===== config.mk =====
export PLATFORM = asap7
export DESIGN_NAME = decoder_scan_sequencer
export DESIGN_NICKNAME = d
export VERILOG_FILES = /design/src/rtl/decoder_scan_sequencer.sv
export SDC_FILE = /design/constraint.sdc
export NUM_CORES = 1
export LEC_CHECK = 0
export CORE_MARGIN = 2.5
export CORE_UTILIZATION = 60
export CORNER = BC
export CTS_CLUSTER_SIZE = 8
export DETAILED_ROUTE_END_ITERATION = 6
export DONT_BUFFER_PORTS = 1
export PLACE_DENSITY = 0.78
export SLEW_MARGIN = 20
export SYNTH_ARGS = -nofsm -noshare
export SYNTH_HDL_FRONTEND = slang
export SYNTH_SLANG_ARGS = --single-unit

===== constraint.sdc =====
# times in ps, capacitances in fF
create_clock -name clk -period 310 [get_ports clk]
set_clock_uncertainty 5 [all_clocks]
set_input_delay 31 -clock clk [delete_from_list [all_inputs] [get_ports clk]]
set_output_delay 31 -clock clk [all_outputs]
set_load 0.5 [all_outputs]

===== src/rtl/decoder_scan_sequencer.sv =====
// Round-robin select/enable driver for a 2-to-4 decoder with a blanking gap before every select change.
// Optional `DECODER_SCAN_MASK_EN`: honour the phase mask; when undefined all four phases are always scanned.
module decoder_scan_sequencer #(
  parameter int unsigned DWELL_W   = 8,
  parameter int unsigned BLANK_CYC = 2
) (
  input  logic               clk,
  input  logic               rst_n,
  input  logic               start,
  input  logic               stop,
  input  logic [DWELL_W-1:0] dwell,
  input  logic [3:0]         mask,
  output logic [1:0]         A,
  output logic               E,
  output logic               busy,
  output logic               wrap
);

  typedef enum logic [1:0] {
    S_IDLE,
    S_BLANK,
    S_ACTIVE
  } state_e;

  localparam logic [3:0]         BLANK_LD = 4'(BLANK_CYC);
  localparam logic [DWELL_W-1:0] DWELL_ONE = DWELL_W'(1);

  state_e             state_q, state_d;
  logic [1:0]         a_q, a_d;
  logic               e_q, e_d;
  logic               busy_q, busy_d;
  logic               wrap_q, wrap_d;
  logic [3:0]         blank_cnt_q, blank_cnt_d;
  logic [DWELL_W-1:0] dwell_cnt_q, dwell_cnt_d;

  logic [3:0]         mask_eff;
  logic [1:0]         first_phase;
  logic [1:0]         next_phase;
  logic [DWELL_W-1:0] dwell_ld;

`ifdef DECODER_SCAN_MASK_EN
  assign mask_eff = mask;
`else
  logic mask_unused;
  assign mask_unused = ^mask;
  assign mask_eff    = 4'hF;
`endif

  function automatic logic [1:0] lowest_enabled(input logic [3:0] m);
    logic [1:0] r;
    r = '0;
    for (int unsigned i = 4; i > 0; i--) begin
      if (m[i-1]) r = 2'(i - 1);
    end
    return r;
  endfunction

  // Search upward from the phase after cur; i == 4 lands back on cur for a single enabled phase.
  function automatic logic [1:0] next_enabled(input logic [1:0] cur, input logic [3:0] m);
    logic [1:0] r;
    logic [1:0] idx;
    logic       found;
    r     = cur;
    found = 1'b0;
    for (int unsigned i = 1; i <= 4; i++) begin
      idx = cur + 2'(i);
      if (!found && m[idx]) begin
        r     = idx;
        found = 1'b1;
      end
    end
    return r;
  endfunction

  assign first_phase = lowest_enabled(mask_eff);
  assign next_phase  = next_enabled(a_q, mask_eff);
  assign dwell_ld    = (dwell == '0) ? DWELL_ONE : dwell;

  always_comb begin
    state_d     = state_q;
    a_d         = a_q;
    e_d         = e_q;
    busy_d      = busy_q;
    wrap_d      = 1'b0;
    blank_cnt_d = blank_cnt_q;
    dwell_cnt_d = dwell_cnt_q;

    if (stop) begin
      state_d     = S_IDLE;
      e_d         = 1'b0;
      busy_d      = 1'b0;
      blank_cnt_d = '0;
      dwell_cnt_d = '0;
    end else begin
      case (state_q)
        S_IDLE: begin
          if (start && (mask_eff != '0)) begin
            state_d     = S_BLANK;
            a_d         = first_phase;
            busy_d      = 1'b1;
            blank_cnt_d = BLANK_LD;
          end
        end
        S_BLANK: begin
          if (blank_cnt_q <= 4'd1) begin
            state_d     = S_ACTIVE;
            e_d         = 1'b1;
            blank_cnt_d = '0;
            dwell_cnt_d = dwell_ld;
          end else begin
            blank_cnt_d = blank_cnt_q - 4'd1;
          end
        end
        S_ACTIVE: begin
          if (dwell_cnt_q <= DWELL_ONE) begin
            e_d         = 1'b0;
            dwell_cnt_d = '0;
            if (mask_eff == '0) begin
              state_d = S_IDLE;
              busy_d  = 1'b0;
            end else begin
              state_d     = S_BLANK;
              a_d         = next_phase;
              wrap_d      = (next_phase <= a_q);
              blank_cnt_d = BLANK_LD;
            end
          end else begin
            dwell_cnt_d = dwell_cnt_q - DWELL_ONE;
          end
        end
        default: begin
          state_d     = S_IDLE;
          e_d         = 1'b0;
          busy_d      = 1'b0;
          blank_cnt_d = '0;
          dwell_cnt_d = '0;
        end
      endcase
    end
  end

  always_ff @(posedge clk or negedge rst_n) begin
    if (!rst_n) begin
      state_q     <= S_IDLE;
      a_q         <= '0;
      e_q         <= 1'b0;
      busy_q      <= 1'b0;
      wrap_q      <= 1'b0;
      blank_cnt_q <= '0;
      dwell_cnt_q <= '0;
    end else begin
      state_q     <= state_d;
      a_q         <= a_d;
      e_q         <= e_d;
      busy_q      <= busy_d;
      wrap_q      <= wrap_d;
      blank_cnt_q <= blank_cnt_d;
      dwell_cnt_q <= dwell_cnt_d;
    end
  end

  assign A    = a_q;
  assign E    = e_q;
  assign busy = busy_q;
  assign wrap = wrap_q;

endmodule


===== asap7_excerpts/config.mk =====
# Excerpt of asap7/config.mk
# The design's config.mk overrides what is set with ?=.
export DONT_USE_CELLS          = *x1p*_ASAP7* *xp*_ASAP7*
export DONT_USE_CELLS          += SDF* ICG*
export IO_PLACER_H             ?= M4
export IO_PLACER_V             ?= M5
export MIN_ROUTING_LAYER       ?= M2
export MIN_CLK_ROUTING_LAYER   ?= M4
export MAX_ROUTING_LAYER       ?= M7

===== asap7_excerpts/tech.lef =====
# Excerpt of asap7/lef/asap7_tech_1x_201209.lef
LAYER M2
  TYPE ROUTING ;
  DIRECTION HORIZONTAL ;
  WIDTH 0.018 ;
  PITCH 0.045 0.036 ;
END M2
LAYER M3
  TYPE ROUTING ;
  DIRECTION VERTICAL ;
  PITCH 0.036 ;
  WIDTH 0.018 ;
END M3
LAYER M4
  TYPE ROUTING ;
  DIRECTION HORIZONTAL ;
  PITCH 0.048 ;
  WIDTH 0.024 ;
END M4
LAYER M5
  TYPE ROUTING ;
  DIRECTION VERTICAL ;
  PITCH 0.048 ;
  WIDTH 0.024 ;
END M5
LAYER M6
  TYPE ROUTING ;
  DIRECTION HORIZONTAL ;
  PITCH 0.064 ;
  WIDTH 0.032 ;
END M6
LAYER M7
  TYPE ROUTING ;
  DIRECTION VERTICAL ;
  PITCH 0.064 ;
  WIDTH 0.032 ;
  TYPE ROUTING ;
  DIRECTION VERTICAL ;
END M7
# Excerpt of asap7/lef/asap7sc7p5t_28_R_1x_220121a.lef
SITE asap7sc7p5t
  CLASS CORE ;
  SIZE 0.054 BY 0.270 ;
END asap7sc7p5t

===== asap7_excerpts/setRC.tcl =====
# Excerpt of asap7/setRC.tcl
# Resistance in kohm and capacitance in fF, per um of wire. Final timing uses extracted values instead.
set_layer_rc -layer M2 -resistance 4.62311E-02 -capacitance 1.84542E-01
set_layer_rc -layer M3 -resistance 3.63251E-02 -capacitance 1.53955E-01
set_layer_rc -layer M4 -resistance 2.03083E-02 -capacitance 1.89434E-01
set_layer_rc -layer M5 -resistance 1.93005E-02 -capacitance 1.71593E-01
set_layer_rc -layer M6 -resistance 1.18619E-02 -capacitance 1.76146E-01
set_layer_rc -layer M7 -resistance 1.25311E-02 -capacitance 1.47030E-01
set_wire_rc -signal -resistance 3.23151E-02 -capacitance 1.73323E-01
set_wire_rc -clock -resistance 5.13971E-02 -capacitance 1.44549E-01

===== asap7_excerpts/cells.lib =====
/* Parts of the Liberty data used for synthesis and timing (excerpt, values as in the source). It
   holds, for a selection of cell families, the type with the most total area after synthesis (run
   1). It also covers part of the worst setup path after synthesis (run 1). Some of that path's arcs
   have their delay table, with only the index points near the path's slews and loads. Of an arc's
   conditions, only those that set its delay on the path are kept. Further tables are examples, with
   their first few index points only. Units and nominal conditions, the same in each file, are given
   once. Other cells, attributes and tables are omitted. */
/* asap7/lib/NLDM/asap7sc7p5t_AO_RVT_FF_nldm_211120.lib.gz */
library (asap7sc7p5t_AO_RVT_FF_nldm_211120) {
  delay_model : table_lookup;
  capacitive_load_unit (1,ff);
  leakage_power_unit : "1pW";
  time_unit : "1ps";
  voltage_unit : "1V";
  nom_temperature : 0;
  nom_voltage : 0.77;
  operating_conditions (PVT_0P77V_0C) {
    process : 1;
    temperature : 0;
    voltage : 0.77;
  }
  lu_table_template (delay_template_7x7_x1) {
    variable_1 : input_net_transition;
    variable_2 : total_output_net_capacitance;
  }
  cell (AO211x2_ASAP7_75t_R) {
    area : 0.23328;
    pin (Y) {
      direction : output;
      function : "(A1 * A2) + (B) + (C)";
      timing () {
        related_pin : "A2";
        timing_sense : positive_unate;
        timing_type : combinational;
        cell_rise (delay_template_7x7_x1) {
          index_1 ("10, 20");
          index_2 ("5.76, 11.52");
          values ( \
            "28.5103, 36.6463", \
            "30.3513, 38.5315" \
          );
        }
      }
    }
    pin (A1) {
      direction : input;
      capacitance : 0.99904;
    }
    pin (A2) {
      direction : input;
      capacitance : 0.946684;
    }
    pin (B) {
      direction : input;
      capacitance : 0.903784;
    }
    pin (C) {
      direction : input;
      capacitance : 0.944065;
    }
  }
  cell (AO221x2_ASAP7_75t_R) {
    area : 0.16038;
    pin (Y) {
      direction : output;
      function : "(A1 * A2) + (B1 * B2) + (C)";
      timing () {
        related_pin : "B1";
        timing_sense : positive_unate;
        timing_type : combinational;
        when : "(A1 * !A2 * B2 * !C)";
        cell_rise (delay_template_7x7_x1) {
          index_1 ("5, 10");
          index_2 ("1.44, 2.88");
          values ( \
            "20.8933, 23.8446", \
            "22.2951, 25.3573" \
          );
        }
      }
    }
    pin (A1) {
      direction : input;
      capacitance : 0.523944;
    }
    pin (A2) {
      direction : input;
      capacitance : 0.489429;
    }
    pin (B1) {
      direction : input;
      capacitance : 0.570629;
    }
    pin (B2) {
      direction : input;
      capacitance : 0.537131;
    }
    pin (C) {
      direction : input;
      capacitance : 0.533998;
    }
  }
}
/* asap7/lib/NLDM/asap7sc7p5t_INVBUF_RVT_FF_nldm_220122.lib.gz */
library (asap7sc7p5t_INVBUF_RVT_FF_nldm_211120) {
  cell (INVx1_ASAP7_75t_R) {
    area : 0.04374;
    leakage_power () {
      value : 32.6162;
    }
    pin (Y) {
      direction : output;
      function : "!A";
    }
    pin (A) {
      direction : input;
      capacitance : 0.683716;
    }
  }
}
/* asap7/lib/NLDM/asap7sc7p5t_SIMPLE_RVT_FF_nldm_211120.lib.gz */
library (asap7sc7p5t_SIMPLE_RVT_FF_nldm_250407) {
  lu_table_template (delay_template_7x7) {
    variable_1 : input_net_transition;
    variable_2 : total_output_net_capacitance;
  }
  cell (AND3x1_ASAP7_75t_R) {
    area : 0.08748;
    cell_leakage_power : 64.4823;
    leakage_power () {
      value : 64.4823;
    }
    pin (Y) {
      direction : output;
      function : "(A * B * C)";
    }
    pin (A) {
      direction : input;
      capacitance : 0.653322;
    }
    pin (B) {
      direction : input;
      capacitance : 0.612447;
    }
    pin (C) {
      direction : input;
      capacitance : 0.645417;
    }
  }
  cell (AND3x4_ASAP7_75t_R) {
    area : 0.20412;
    pin (Y) {
      direction : output;
      function : "(A * B * C)";
      timing () {
        related_pin : "A";
        timing_sense : positive_unate;
        timing_type : combinational;
        cell_rise (delay_template_7x7) {
          index_1 ("40, 80");
          index_2 ("2.88, 5.76");
          values ( \
            "27.0469, 30.0486", \
            "32.3535, 35.3465" \
          );
        }
      }
    }
    pin (A) {
      direction : input;
      capacitance : 1.08526;
    }
    pin (B) {
      direction : input;
      capacitance : 1.04071;
    }
    pin (C) {
      direction : input;
      capacitance : 1.07619;
    }
  }
  cell (XNOR2x2_ASAP7_75t_R) {
    area : 0.16038;
    cell_leakage_power : 154.365;
    leakage_power () {
      value : 154.365;
    }
    pin (Y) {
      direction : output;
      function : "(A * B) + (!A * !B)";
    }
    pin (A) {
      direction : input;
      capacitance : 1.08224;
    }
    pin (B) {
      direction : input;
      capacitance : 1.01434;
    }
  }
}
/* asap7/lib/NLDM/asap7sc7p5t_SEQ_RVT_FF_nldm_220123.lib */
library (asap7sc7p5t_SEQ_RVT_FF_nldm_220123) {
  lu_table_template (delay_template_7x7) {
    variable_1 : input_net_transition;
    variable_2 : total_output_net_capacitance;
  }
  power_lut_template (passive_power_template_7x1) {
    variable_1 : input_transition_time;
  }
  cell (DFFASRHQNx1_ASAP7_75t_R) {
    area : 0.37908;
    leakage_power () {
      value : 190.671;
    }
    pin (QN) {
      direction : output;
      function : "IQN";
      timing () {
        related_pin : "CLK";
        timing_sense : non_unate;
        timing_type : rising_edge;
        cell_rise (delay_template_7x7) {
          index_1 ("5, 10");
          index_2 ("1.44, 2.88, 5.76");
          values ( \
            "40.4758, 46.3054, 55.9834", \
            "42.001, 47.8334, 57.5094" \
          );
        }
      }
    }
    pin (CLK) {
      direction : input;
      capacitance : 0.503152;
      internal_power () {
        when : "(!D * !RESETN * !SETN * !QN)";
        rise_power (passive_power_template_7x1) {
          index_1 ("5, 10");
          values ( \
            "0.3345, 0.32966" \
          );
        }
      }
    }
    pin (D) {
      direction : input;
      capacitance : 0.623429;
    }
    pin (RESETN) {
      direction : input;
      capacitance : 0.802909;
    }
    pin (SETN) {
      direction : input;
      capacitance : 1.16446;
    }
    ff (IQN,IQNN) {
      clear : "!SETN";
      clocked_on : "CLK";
      next_state : "!D";
      preset : "!RESETN";
    }
  }
}

## Cells and area after synthesis (run 1), for the excerpt's cell types

Cells by type:

| library cell | number | area of all instances (sq um) |
|---|---|---|
| DFFASRHQNx1 | 19 | 7.203 |
| AND3x1 | 13 | 1.137 |
| XNOR2x2 | 5 | 0.802 |
| INVx1 | 17 | 0.744 |
| AO221x2 | 3 | 0.481 |
| AO211x2 | 2 | 0.467 |
| AND3x4 | 1 | 0.204 |
| other types (29) | 72 | 7.480 |
| all cells | 132 | 18.517 |

## Cell delays on the worst setup path before layout (run 1)

No wires, ideal clock.

- Path type: reg2reg
- Clock arrival at the launching flip-flop: 0.0 ps

Arc by arc:

| library cell | timing arc | edges | slew at the input (ps) | fanout | output load (fF) | arc delay (ps) |
|---|---|---|---|---|---|---|
| DFFASRHQNx1 | CLK -> QN | rise -> rise | 0.0 | 5 | 5.47 | 53.5 |
| AND3x4 | A -> Y | rise -> rise | 42.2 | 6 | 4.41 | 28.9 |
| AO211x2 | A2 -> Y | rise -> rise | 13.5 | 8 | 7.20 | 31.2 |
| AND2x4 | A -> Y | rise -> rise | 26.1 | 4 | 2.39 | 17.1 |
| AO221x2 | B1 -> Y | rise -> rise | 7.9 | 1 | 0.62 | 20.0 |

- Arrival time: 150.8 ps
- Data required time: 290.2 ps
- Slack: 139.4 ps

==> results of run 1 <==
-- routing by layer --
layer  global-route usage, %  share of wire (%)
M3                      7.10                 44
M5                      2.01                8.1
M7                         0                  0
M2                      8.17                 34
M4                      1.81                 13
M6                         0                  0
-- cell families after synthesis --
| family | count (synthesis) | share of synthesized area [%] |
|---|---|---|
| other | 1 | 0.236 |
| xor gates and xnor gates | 5 | 4.33 |
| AOI/OAI and AO/OA | 28 | 18.7 |
| DFF | 19 | 38.9 |
| and+or+nand+nor | 54 | 29.4 |
| buffers and inverters | 25 | 8.35 |
-- Yosys cell counts, types with 2 or more instances --
| cell type | number |
|---|---|
| DFFASRHQNx1 | 19 |
| BUFx6f | 2 |
| XNOR2x2 | 5 |
| AO211x2 | 2 |
| OA21x2 | 5 |
| AO221x2 | 3 |
| OR4x1 | 5 |
| AND3x1 | 13 |
| INVx1 | 17 |
| OAI21x1 | 5 |
| AND5x1 | 7 |
| OA211x2 | 3 |
| AO21x2 | 2 |
| AOI21x1 | 2 |
| OR2x2 | 5 |
| AO21x1 | 4 |
| NOR2x1 | 2 |
| AND4x1 | 5 |
| OR3x2 | 2 |
| BUFx3 | 2 |
| OR3x1 | 4 |
| AND2x2 | 4 |
-- power groups by stage --
stage          combinational, W  clock [W]  sequential (W)
2_1_floorplan          0.000126          0       0.0000907
3_3_place_gp           0.000125          0       0.0000972
3_5_place_dp           0.000127          0       0.0000975
4_1_cts                0.000131  0.0000654       0.0000955
5_1_grt                0.000137  0.0000682       0.0000971
6_report               0.000131  0.0000644       0.0000956
-- layout by cell type (no fill, tap or decap), types with 2 or more instances in the layout --
cell type / n
AO221x2: 3
OR4x1: 5
AND5x1: 7
AO211x2: 2
AND2x2: 4
OR2x2: 5
OA211x2: 3
AO21x2: 2
AOI21x1: 2
AND4x1: 5
DFFASRHQNx1: 19
INVx1: 17
OR3x1: 4
OAI21x1: 5
BUFx2: 8
NOR2x1: 2
AO21x1: 4
OR3x2: 2
TIEHIx1: 19
XNOR2x2: 5
OA21x2: 5
AND3x1: 13
-- how the worst min path moves through the flow --
stage,startpoint,to,cells after the start,slack [ps]
finish,start,busy$_DFFE_PN0P_,2,1
global route,start,busy$_DFFE_PN0P_,2,0.2
CTS,start,busy$_DFFE_PN0P_,2,2
detailed placement,rst_n,blank_cnt_q[1]$_DFFE_PN0P_,0,10
global placement,rst_n,blank_cnt_q[2]$_DFFE_PN0P_,0,10
floorplan,rst_n,A[0]$_DFFE_PN0P_,0,9
-- area by class of cell --
type	count	area share, %
multi-input cells	87	47.3
flip-flops and latches	19	35.0
well taps	38	5.39
inverters	19	4.32
tie cells	19	4.04
clock buffers	4	2.20
repair buffers	5	1.77
-- what timing repair did --
item / in CTS / in global routing
hold buffers: 5 / 0
gates resized for setup: 0 / 0
endpoints found under the hold margin: 23 / 0
endpoints found under the setup margin: 0 / 0
-- per-stage QoR --
step	power (W)	instances	hold WS [ps]	instance area, um^2	worst slack, ps
final	0.000291	191	1.45	20.6	96.3
after global routing	0.000302	191	0.203	20.6	91.3
after CTS	0.000292	191	1.83	20.6	98.4
after detailed placement	0.000224	182	9.71	19.8	103
after global placement	0.000222	182	9.73	19.8	106
after floorplan	0.000217	150	9.10	19.3	139
-- state kept, by name, indices dropped and copies added, names as in the netlist --
register / count
A: 2
dwell_cnt_q: 8
state_q: 2
busy: 1
E: 1
blank_cnt_q: 4
wrap: 1
==> summary.txt, run 1 <==
fraction of layout cells with a size suffix above 1 - 30.7%
yosys warns - 1
M2 Wirelength - 123 um
R2R cell count - 4
io pins - 21
register area - 7.20 um^2
Die Y - 10.6 um
number of global-route vias before repair - 1245
asr flop ratio synth - 100%
Final nets - 170
min Tclk post-route - 214 ps
GR Util All Layers - 3.89%
Worst setup endpoint - dwell_cnt_q[5]$_DFFE_PN0P_
CTS tree - built
WP data arrival - 230 ps
pin count of the biggest net entering global routing - 20
Sequential Power Share - 32.9%
Remaining DRCs - 0
worst slew pin tran - 62.3 ps
cell leakage power - 10.4 nW
unrepaired setup endpoints after global routing - false
Yosys top cell by area - DFFASRHQNx1
Int Pwr - 0.000178 W
H-Tree Depth - 1
critical-path cell list - INVx1 > AND3x1 > AND2x2 > AO221x2
Iter 0 DRT Violations - 36
worst vdd ir - 0.00887 V
crit path from - state_q[1]$_DFFE_PN0P_
post-CTS setup buffer count - 0
clock tree sinks - 19
Worst setup EP type - flip-flop
fillers - 161
worst hold path type - in -> reg
Area growth syn-to-layout - 11.1%
Tcrit/Tclk final - 68.9%
syn_area_per_cell - 0.140 um^2
P_sw - 0.000113 W
IO Port Bufs - 0
CTS max path bufs - 2
CP delay by family, top - flip-flops
part of the power in combinational logic - 45.0%
status - completed
Max Cap Viol - 0
Die Footprint - 111 um^2
WL per Instance - 1.87 um
clk root buf - BUFx2
Seq/Total Area, Yosys - 38.9%
Slew Viols, Final - 0
Core Area - 28.3 um^2
total congestion overflow - 0
critical path depth in cells - 4
Mapped Cells - 132
DRT Pass-1 Iters - 2
ANT cells - 0
# rows - 19
first-pass GRT wire length - 577 um
Clock power frac - 22.1%
Critical Path RT - 326 ps
CP max stage delay - 68 ps
Vias per Instance - 6.73
maximum clock rate - 4.68 GHz
area of the multi-input gates - 9.72 um^2
post-DP HPWL - 273 um
Util after Layout - 72.8%
top_reg_cell synth - DFFASRHQNx1
Yosys reg bits - 19
Routed Antenna Nets - 0
routed length on M3 - 156 um
Clock Latency Late Sink - 35 ps
GPL Wtd Cong - 0.498
Cell Pwr Density - 14100 nW/um^2
Crit Path Class - reg -> reg
Setup TNS Final - 0 ps
CP Launch Type - flip-flop
via count - 1285
RR Endpoint - dwell_cnt_q[5]$_DFFE_PN0P_
number of CTS-inserted buffers - 3
drt total wl - 357 um
final setup violation count - 0
RR Startpoint - state_q[1]$_DFFE_PN0P_
die width - 10.6 um
Netlist cell types - 36
Starting Density - 65.5%
clk slew on worst S/H paths - 26 ps
Post-Syn Area - 18.5 um^2
top-area cell type share of the netlist area - 38.9%
final hold vios - 0
slew margin rel. - 80.5%
Crit Path Max Fanout - 12
M4 routed WL - 48 um
sw frac - 38.9%
CP Buf/Inv Count - 1
R2R setup slack - 96 ps
CP max-delay cell - DFFASRHQNx1
Synth area leaders - DFFASRHQNx1 39%, AND3x1 6.1%, AND5x1 4.4%, XNOR2x2 4.3%, INVx1 4.0%
No activity file was read; power rests on OpenSTA's default activity.
==> run 2: changes to the inputs <==
clock period = 220 ps   (was 310 ps; I/O delays follow)
==> summary.txt, run 2 (same netlist as run 1, synthesis figures left out) <==
# rows - 19 (unchanged)
Crit Path Max Fanout - 8 (-4)
placed cell count - 184 (+1.1%)
Worst setup EP type - flip-flop
routed length on M3 - 160 um (+2.6%)
H-Tree Depth - 1 (unchanged)
Iter 0 DRT Violations - 42 (+17%)
CP Launch Type - flip-flop
Design Power - 0.000416 W (+43%)
clk slew on worst S/H paths - 25 ps (about the same)
die width - 10.6 um (unchanged)
worst slew pin tran - 58.3 ps (-4.01 ps)
largest registers - dwell_cnt_q (8), blank_cnt_q (4)
Remaining DRCs - 0 (unchanged)
Setup WS pre-CTS - 41.9 ps (-61.6 ps)
min Tclk post-route - 197 ps (-17.1 ps)
status - completed
WP data arrival - 214 ps (-16 ps)
RR Endpoint - dwell_cnt_q[6]$_DFFE_PN0P_
worst vdd ir - 0.0105 V (+18%)
number of flip-flops in the largest register - 8 (unchanged)
Tcrit/Tclk final - 89.3% (+20 points)
slew margin rel. - 81.8% (+1.3 points)
Slew Viols, Final - 0 (unchanged)
clk root buf - BUFx2
drt total wl - 357 um (unchanged)
final hold vios - 0 (unchanged)
Vias per Instance - 6.85 (+1.8%)
CTS max path bufs - 2 (unchanged)
WHS Endpoint - blank_cnt_q[0]$_DFFE_PN0P_
Final WS setup - 23.4 ps (-72.9 ps)
R2R cell count - 5 (+1)
RR Startpoint - blank_cnt_q[2]$_DFFE_PN0P_
CTS tree - built
Starting Density - 65.5% (unchanged)
Clock Latency Late Sink - 35 ps (about the same)
Core Area - 28.3 um^2 (unchanged)
final setup violation count - 0 (unchanged)
IO Port Bufs - 0 (unchanged)
number of CTS-inserted buffers - 3 (unchanged)
post-DP HPWL - 271 um (-0.88%)
pin count of the biggest net entering global routing - 20 (unchanged)
DRT Pass-1 Iters - 3 (+1)
clock tree sinks - 19 (unchanged)
maximum clock rate - 5.09 GHz (+8.7%)
Routed Antenna Nets - 0 (unchanged)
WHS Path Cells - 3 (+1)
R2R setup slack - 23 ps (-73 ps)
Final nets - 179 (+5.3%)
Largest Register - dwell_cnt_q
GR Util All Layers - 3.98% (+0.088 points)
Crit Path Class - reg -> reg
number of global-route vias before repair - 1265 (+1.6%)
cell leakage power - 11.0 nW (+5.6%)
via count - 1370 (+6.6%)
min-delay src - start
post-CTS setup buffer count - 0 (unchanged)
most used cells in the layout excluding fill and tap cells - 19 x DFFASRHQNx1, 19 x TIEHIx1, 17 x INVx1
first-pass GRT wire length - 591 um (+2.4%)
Die Y - 10.6 um (unchanged)
Cell Pwr Density - 19500 nW/um^2 (+38%)
WL per Instance - 1.79 um (-4.5%)
Finished Layout Cells - 200 (+4.7%)
GPL Wtd Cong - 0.502 (+0.84%)
ANT cells - 0 (unchanged)
fraction of layout cells with a size suffix above 1 - 34.6% (+3.8 points)
M4 routed WL - 45 um (-6.3%)
Setup TNS Final - 0 ps (unchanged)
worst hold path type - in -> reg
total congestion overflow - 0 (unchanged)
Die Footprint - 111 um^2 (unchanged)
io pins - 21 (unchanged)
unrepaired setup endpoints after global routing - false
M2 Wirelength - 120 um (-2.4%)
Area growth syn-to-layout - 14.8%
Max Cap Viol - 0 (unchanged)
Critical Path RT - 237 ps (-89 ps)
==> run 2: cell types whose count changed in the layout (fill, tap and decap cells not counted) <==
cell | previous run | this run
BUFx3 | 0 | 2
BUFx2 | 8 | 15
==> run 2: per-layer routing <==
layer | vias to the layer above | global-route usage (%) | part of all wire (%)
M7 | - | 0 | 0
M6 | 0 | 0 | 0
M5 | 2 | 2.23 | 8.7
M4 | 17 | 1.66 | 13
M3 | 97 | 7.05 | 45
M2 | 736 | 8.63 | 34
M1 | 518 | - | -
==> run 2: stage by stage <==
step           hold slack, ps  cell area (um^2)  util (%)
6_report                 2.88              21.3      75.2
3_5_place_dp            0.739              19.9      70.5
2_1_floorplan          0.0965              19.3         -
5_1_grt                  1.05              21.3      75.2
3_3_place_gp            0.738              19.9      70.5
4_1_cts                  1.85              21.3      75.2
==> run 2: report_power, final <==
part	switching, W	internal, W
logic	0.0000952	0.0000996
registers	0.0000234	0.000107
clock network	0.0000412	0.0000492
==> run 2: cell type report <==
| class | count | area (um^2) |
|---|---|---|
| multi-input combinational | 87 | 9.72 |
| clock buffer | 4 | 0.452 |
| fill | 135 | 7.00 |
| timing repair buffer | 14 | 1.05 |
| sequential | 19 | 7.20 |
| tie | 19 | 0.831 |
| tap | 38 | 1.11 |
| inverter | 19 | 0.889 |
==> run 2: timing repair <==
item / in CTS / in global routing
hold endpoints to repair: 26 / 0
hold buffers: 12 / 0
resized for setup: 0 / 0
==> run 2: worst max-delay path by stage <==
stage	startpoint	to	slack [ps]	cells past startpoint
2_1_floorplan	blank_cnt_q[2]$_DFFE_PN0P_	dwell_cnt_q[6]$_DFFE_PN0P_	49	4
3_3_place_gp	blank_cnt_q[2]$_DFFE_PN0P_	dwell_cnt_q[6]$_DFFE_PN0P_	43	4
3_5_place_dp	blank_cnt_q[2]$_DFFE_PN0P_	dwell_cnt_q[6]$_DFFE_PN0P_	42	4
4_1_cts	blank_cnt_q[2]$_DFFE_PN0P_	dwell_cnt_q[6]$_DFFE_PN0P_	25	5
5_1_grt	blank_cnt_q[2]$_DFFE_PN0P_	dwell_cnt_q[6]$_DFFE_PN0P_	20	5
6_report	blank_cnt_q[2]$_DFFE_PN0P_	dwell_cnt_q[6]$_DFFE_PN0P_	23	5
==> run 2: worst max-delay path: stages (launching register included) <==
cell and delay [ps]:
DFFASRHQNx1 62, AND3x4 31, AO211x2 33, AND2x4 18
AO221x2 21, BUFx2 13
==> run 3: changes to the inputs <==
PLACE_DENSITY = 0.76   (was 0.78)
==> summary.txt, run 3 (same netlist as run 1, synthesis figures left out) <==
part of the power in combinational logic - 50.5% (+3.6 points)
ANT cells - 0 (unchanged)
unrepaired setup endpoints after global routing - false
Sequential Power Share - 33.3% (+1.9 points)
worst slew pin tran - 52.6 ps (-5.72 ps)
status - completed
WP data arrival - 211 ps (-2 ps)
H-Tree Depth - 1 (unchanged)
first-pass GRT wire length - 589 um (-0.34%)
most used cells in the layout excluding fill and tap cells - 19 x DFFASRHQNx1, 19 x TIEHIx1, 18 x BUFx2
clk slew on worst S/H paths - 23 ps (-2 ps)
placed cell count - 184 (unchanged)
worst hold path type - in -> reg
fraction of layout cells with a size suffix above 1 - 35.4% (+0.80 points)
sw frac - 40.5% (+2.1 points)
Worst setup EP type - flip-flop
Core Area - 28.3 um^2 (unchanged)
CTS tree - built
io pins - 21 (unchanged)
GPL Wtd Cong - 0.494 (-1.7%)
slew margin rel. - 83.6% (+1.8 points)
CP Buf/Inv Count - 1 (unchanged)
total congestion overflow - 0 (unchanged)
Iter 0 DRT Violations - 36 (-14%)
Slew Viols, Final - 0 (unchanged)
PostCTS Resize Cnt - 0 (unchanged)
Clock power frac - 16.2% (-5.5 points)
Critical Path RT - 236 ps (about the same)
# rows - 19 (unchanged)
Cell Pwr Density - 18300 nW/um^2 (-6.2%)
Starting Density - 65.5% (unchanged)
drt total wl - 365 um (+2.2%)
final hold vios - 0 (unchanged)
Die Y - 10.6 um (unchanged)
via count - 1375 (+0.36%)
Remaining DRCs - 0 (unchanged)
CP max stage delay - 61 ps (about the same)
Die Footprint - 111 um^2 (unchanged)
Vias per Instance - 6.81 (-0.63%)
Crit Path Class - reg -> reg
CTS max path bufs - 2 (unchanged)
clk root buf - BUFx2
register area - 7.20 um^2 (unchanged)
post-CTS setup buffer count - 0 (unchanged)
CP Launch Type - flip-flop
Final nets - 181 (+1.1%)
Int Pwr - 0.000232 W (-9.5%)
largest registers - dwell_cnt_q (8), blank_cnt_q (4)
fillers - 137 (+1.5%)
pin count of the biggest net entering global routing - 13 (-35%)
CP max-delay cell - DFFASRHQNx1
Clock Latency Late Sink - 33 ps (about the same)
number of global-route vias before repair - 1284 (+1.5%)
worst vdd ir - 0.0107 V (+1.8%)
CTS Hold Buffers Added - 14 (+2)
min Tclk post-route - 195 ps (-1.34 ps)
post-DP HPWL - 273 um (+0.89%)
Max Cap Viol - 0 (unchanged)
area of the multi-input gates - 9.72 um^2 (unchanged)
number of flip-flops in the largest register - 8 (unchanged)
Setup TNS Final - 0 ps (unchanged)
Crit Path Max Fanout - 8 (unchanged)
die width - 10.6 um (unchanged)
P_sw - 0.000158 W (-1.2%)
cell leakage power - 10.9 nW (-0.89%)
WL per Instance - 1.81 um (+1.2%)
Finished Layout Cells - 202 (+1.0%)
Routed Antenna Nets - 0 (unchanged)
IO Port Bufs - 0 (unchanged)
GR Util All Layers - 4.00% (+0.023 points)
maximum clock rate - 5.12 GHz (+0.68%)
DRT Pass-1 Iters - 3 (unchanged)
Area growth syn-to-layout - 14.7% (about the same)
CP delay by family, top - flip-flops
Tcrit/Tclk final - 88.7% (-0.61 points)
Largest Register - dwell_cnt_q
critical-path cell list - AND3x4 > AO211x2 > AND2x4 > AO221x2 > BUFx2
clock tree sinks - 19 (unchanged)
final setup violation count - 0 (unchanged)
number of CTS-inserted buffers - 3 (unchanged)
-- run 3: cell count changes in the layout (fill, tap and decap cells not counted), sizes merged --
cell / change
BUF: +2
-- run 3: layout make-up --
type,instances,area share [%]
multi-input combinational,87,45.8
clock buffer,4,1.37
tap,38,5.22
sequential,19,33.9
inverter,19,4.19
timing repair buffer,16,5.63
tie,19,3.91
-- run 3: power by group through the flow --
stage / registers [W] / logic, W / clock network [W]
final: 0.000130 / 0.000197 / 0.0000629
after global routing: 0.000131 / 0.000204 / 0.0000662
after CTS: 0.000130 / 0.000195 / 0.0000646
after detailed placement: 0.000133 / 0.000185 / 0
after global placement: 0.000132 / 0.000184 / 0
after floorplan: 0.000128 / 0.000178 / 0
-- run 3: worst min-delay path, cell delays in order --
cell     delay, ps
OR4x1           11
OA21x2          15
OAI21x1          7
-- run 3: worst paths after layout --
kind	depth (start not counted)	slack (ps)	endpoint	start
worst max-delay path	5	25	dwell_cnt_q[6]$_DFFE_PN0P_	blank_cnt_q[2]$_DFFE_PN0P_
worst min-delay path	3	4	blank_cnt_q[0]$_DFFE_PN0P_	start
worst max register to register	5	25	dwell_cnt_q[6]$_DFFE_PN0P_	blank_cnt_q[2]$_DFFE_PN0P_
worst min register to register	1	40	blank_cnt_q[0]$_DFFE_PN0P_	blank_cnt_q[0]$_DFFE_PN0P_
max in group asynchronous	4	163	blank_cnt_q[0]$_DFFE_PN0P_	rst_n
min in group asynchronous	3	6	dwell_cnt_q[3]$_DFFE_PN0P_	rst_n
-- run 3: metrics by stage --
step,area (um^2),hold WS [ps],setup slack [ps],util [%],total power [W]
finish,21.2,3.70,24.8,75.2,0.000389
global route,21.2,3.63,22.3,75.2,0.000402
CTS,21.2,2.46,25.4,75.2,0.000390
floorplan,19.3,0.0965,49.4,-,0.000306
detailed placement,19.9,0.718,42.4,70.5,0.000317
global placement,19.9,0.675,42.7,70.5,0.000317
-- run 3: layer usage --
layer,up-vias,wire (um),GRT usage (%)
M4,17,46,1.63
M3,93,162,7.18
M2,743,125,8.71
M5,0,30,2.12
M6,0,0,0
M7,-,0,0
M1,522,-,-
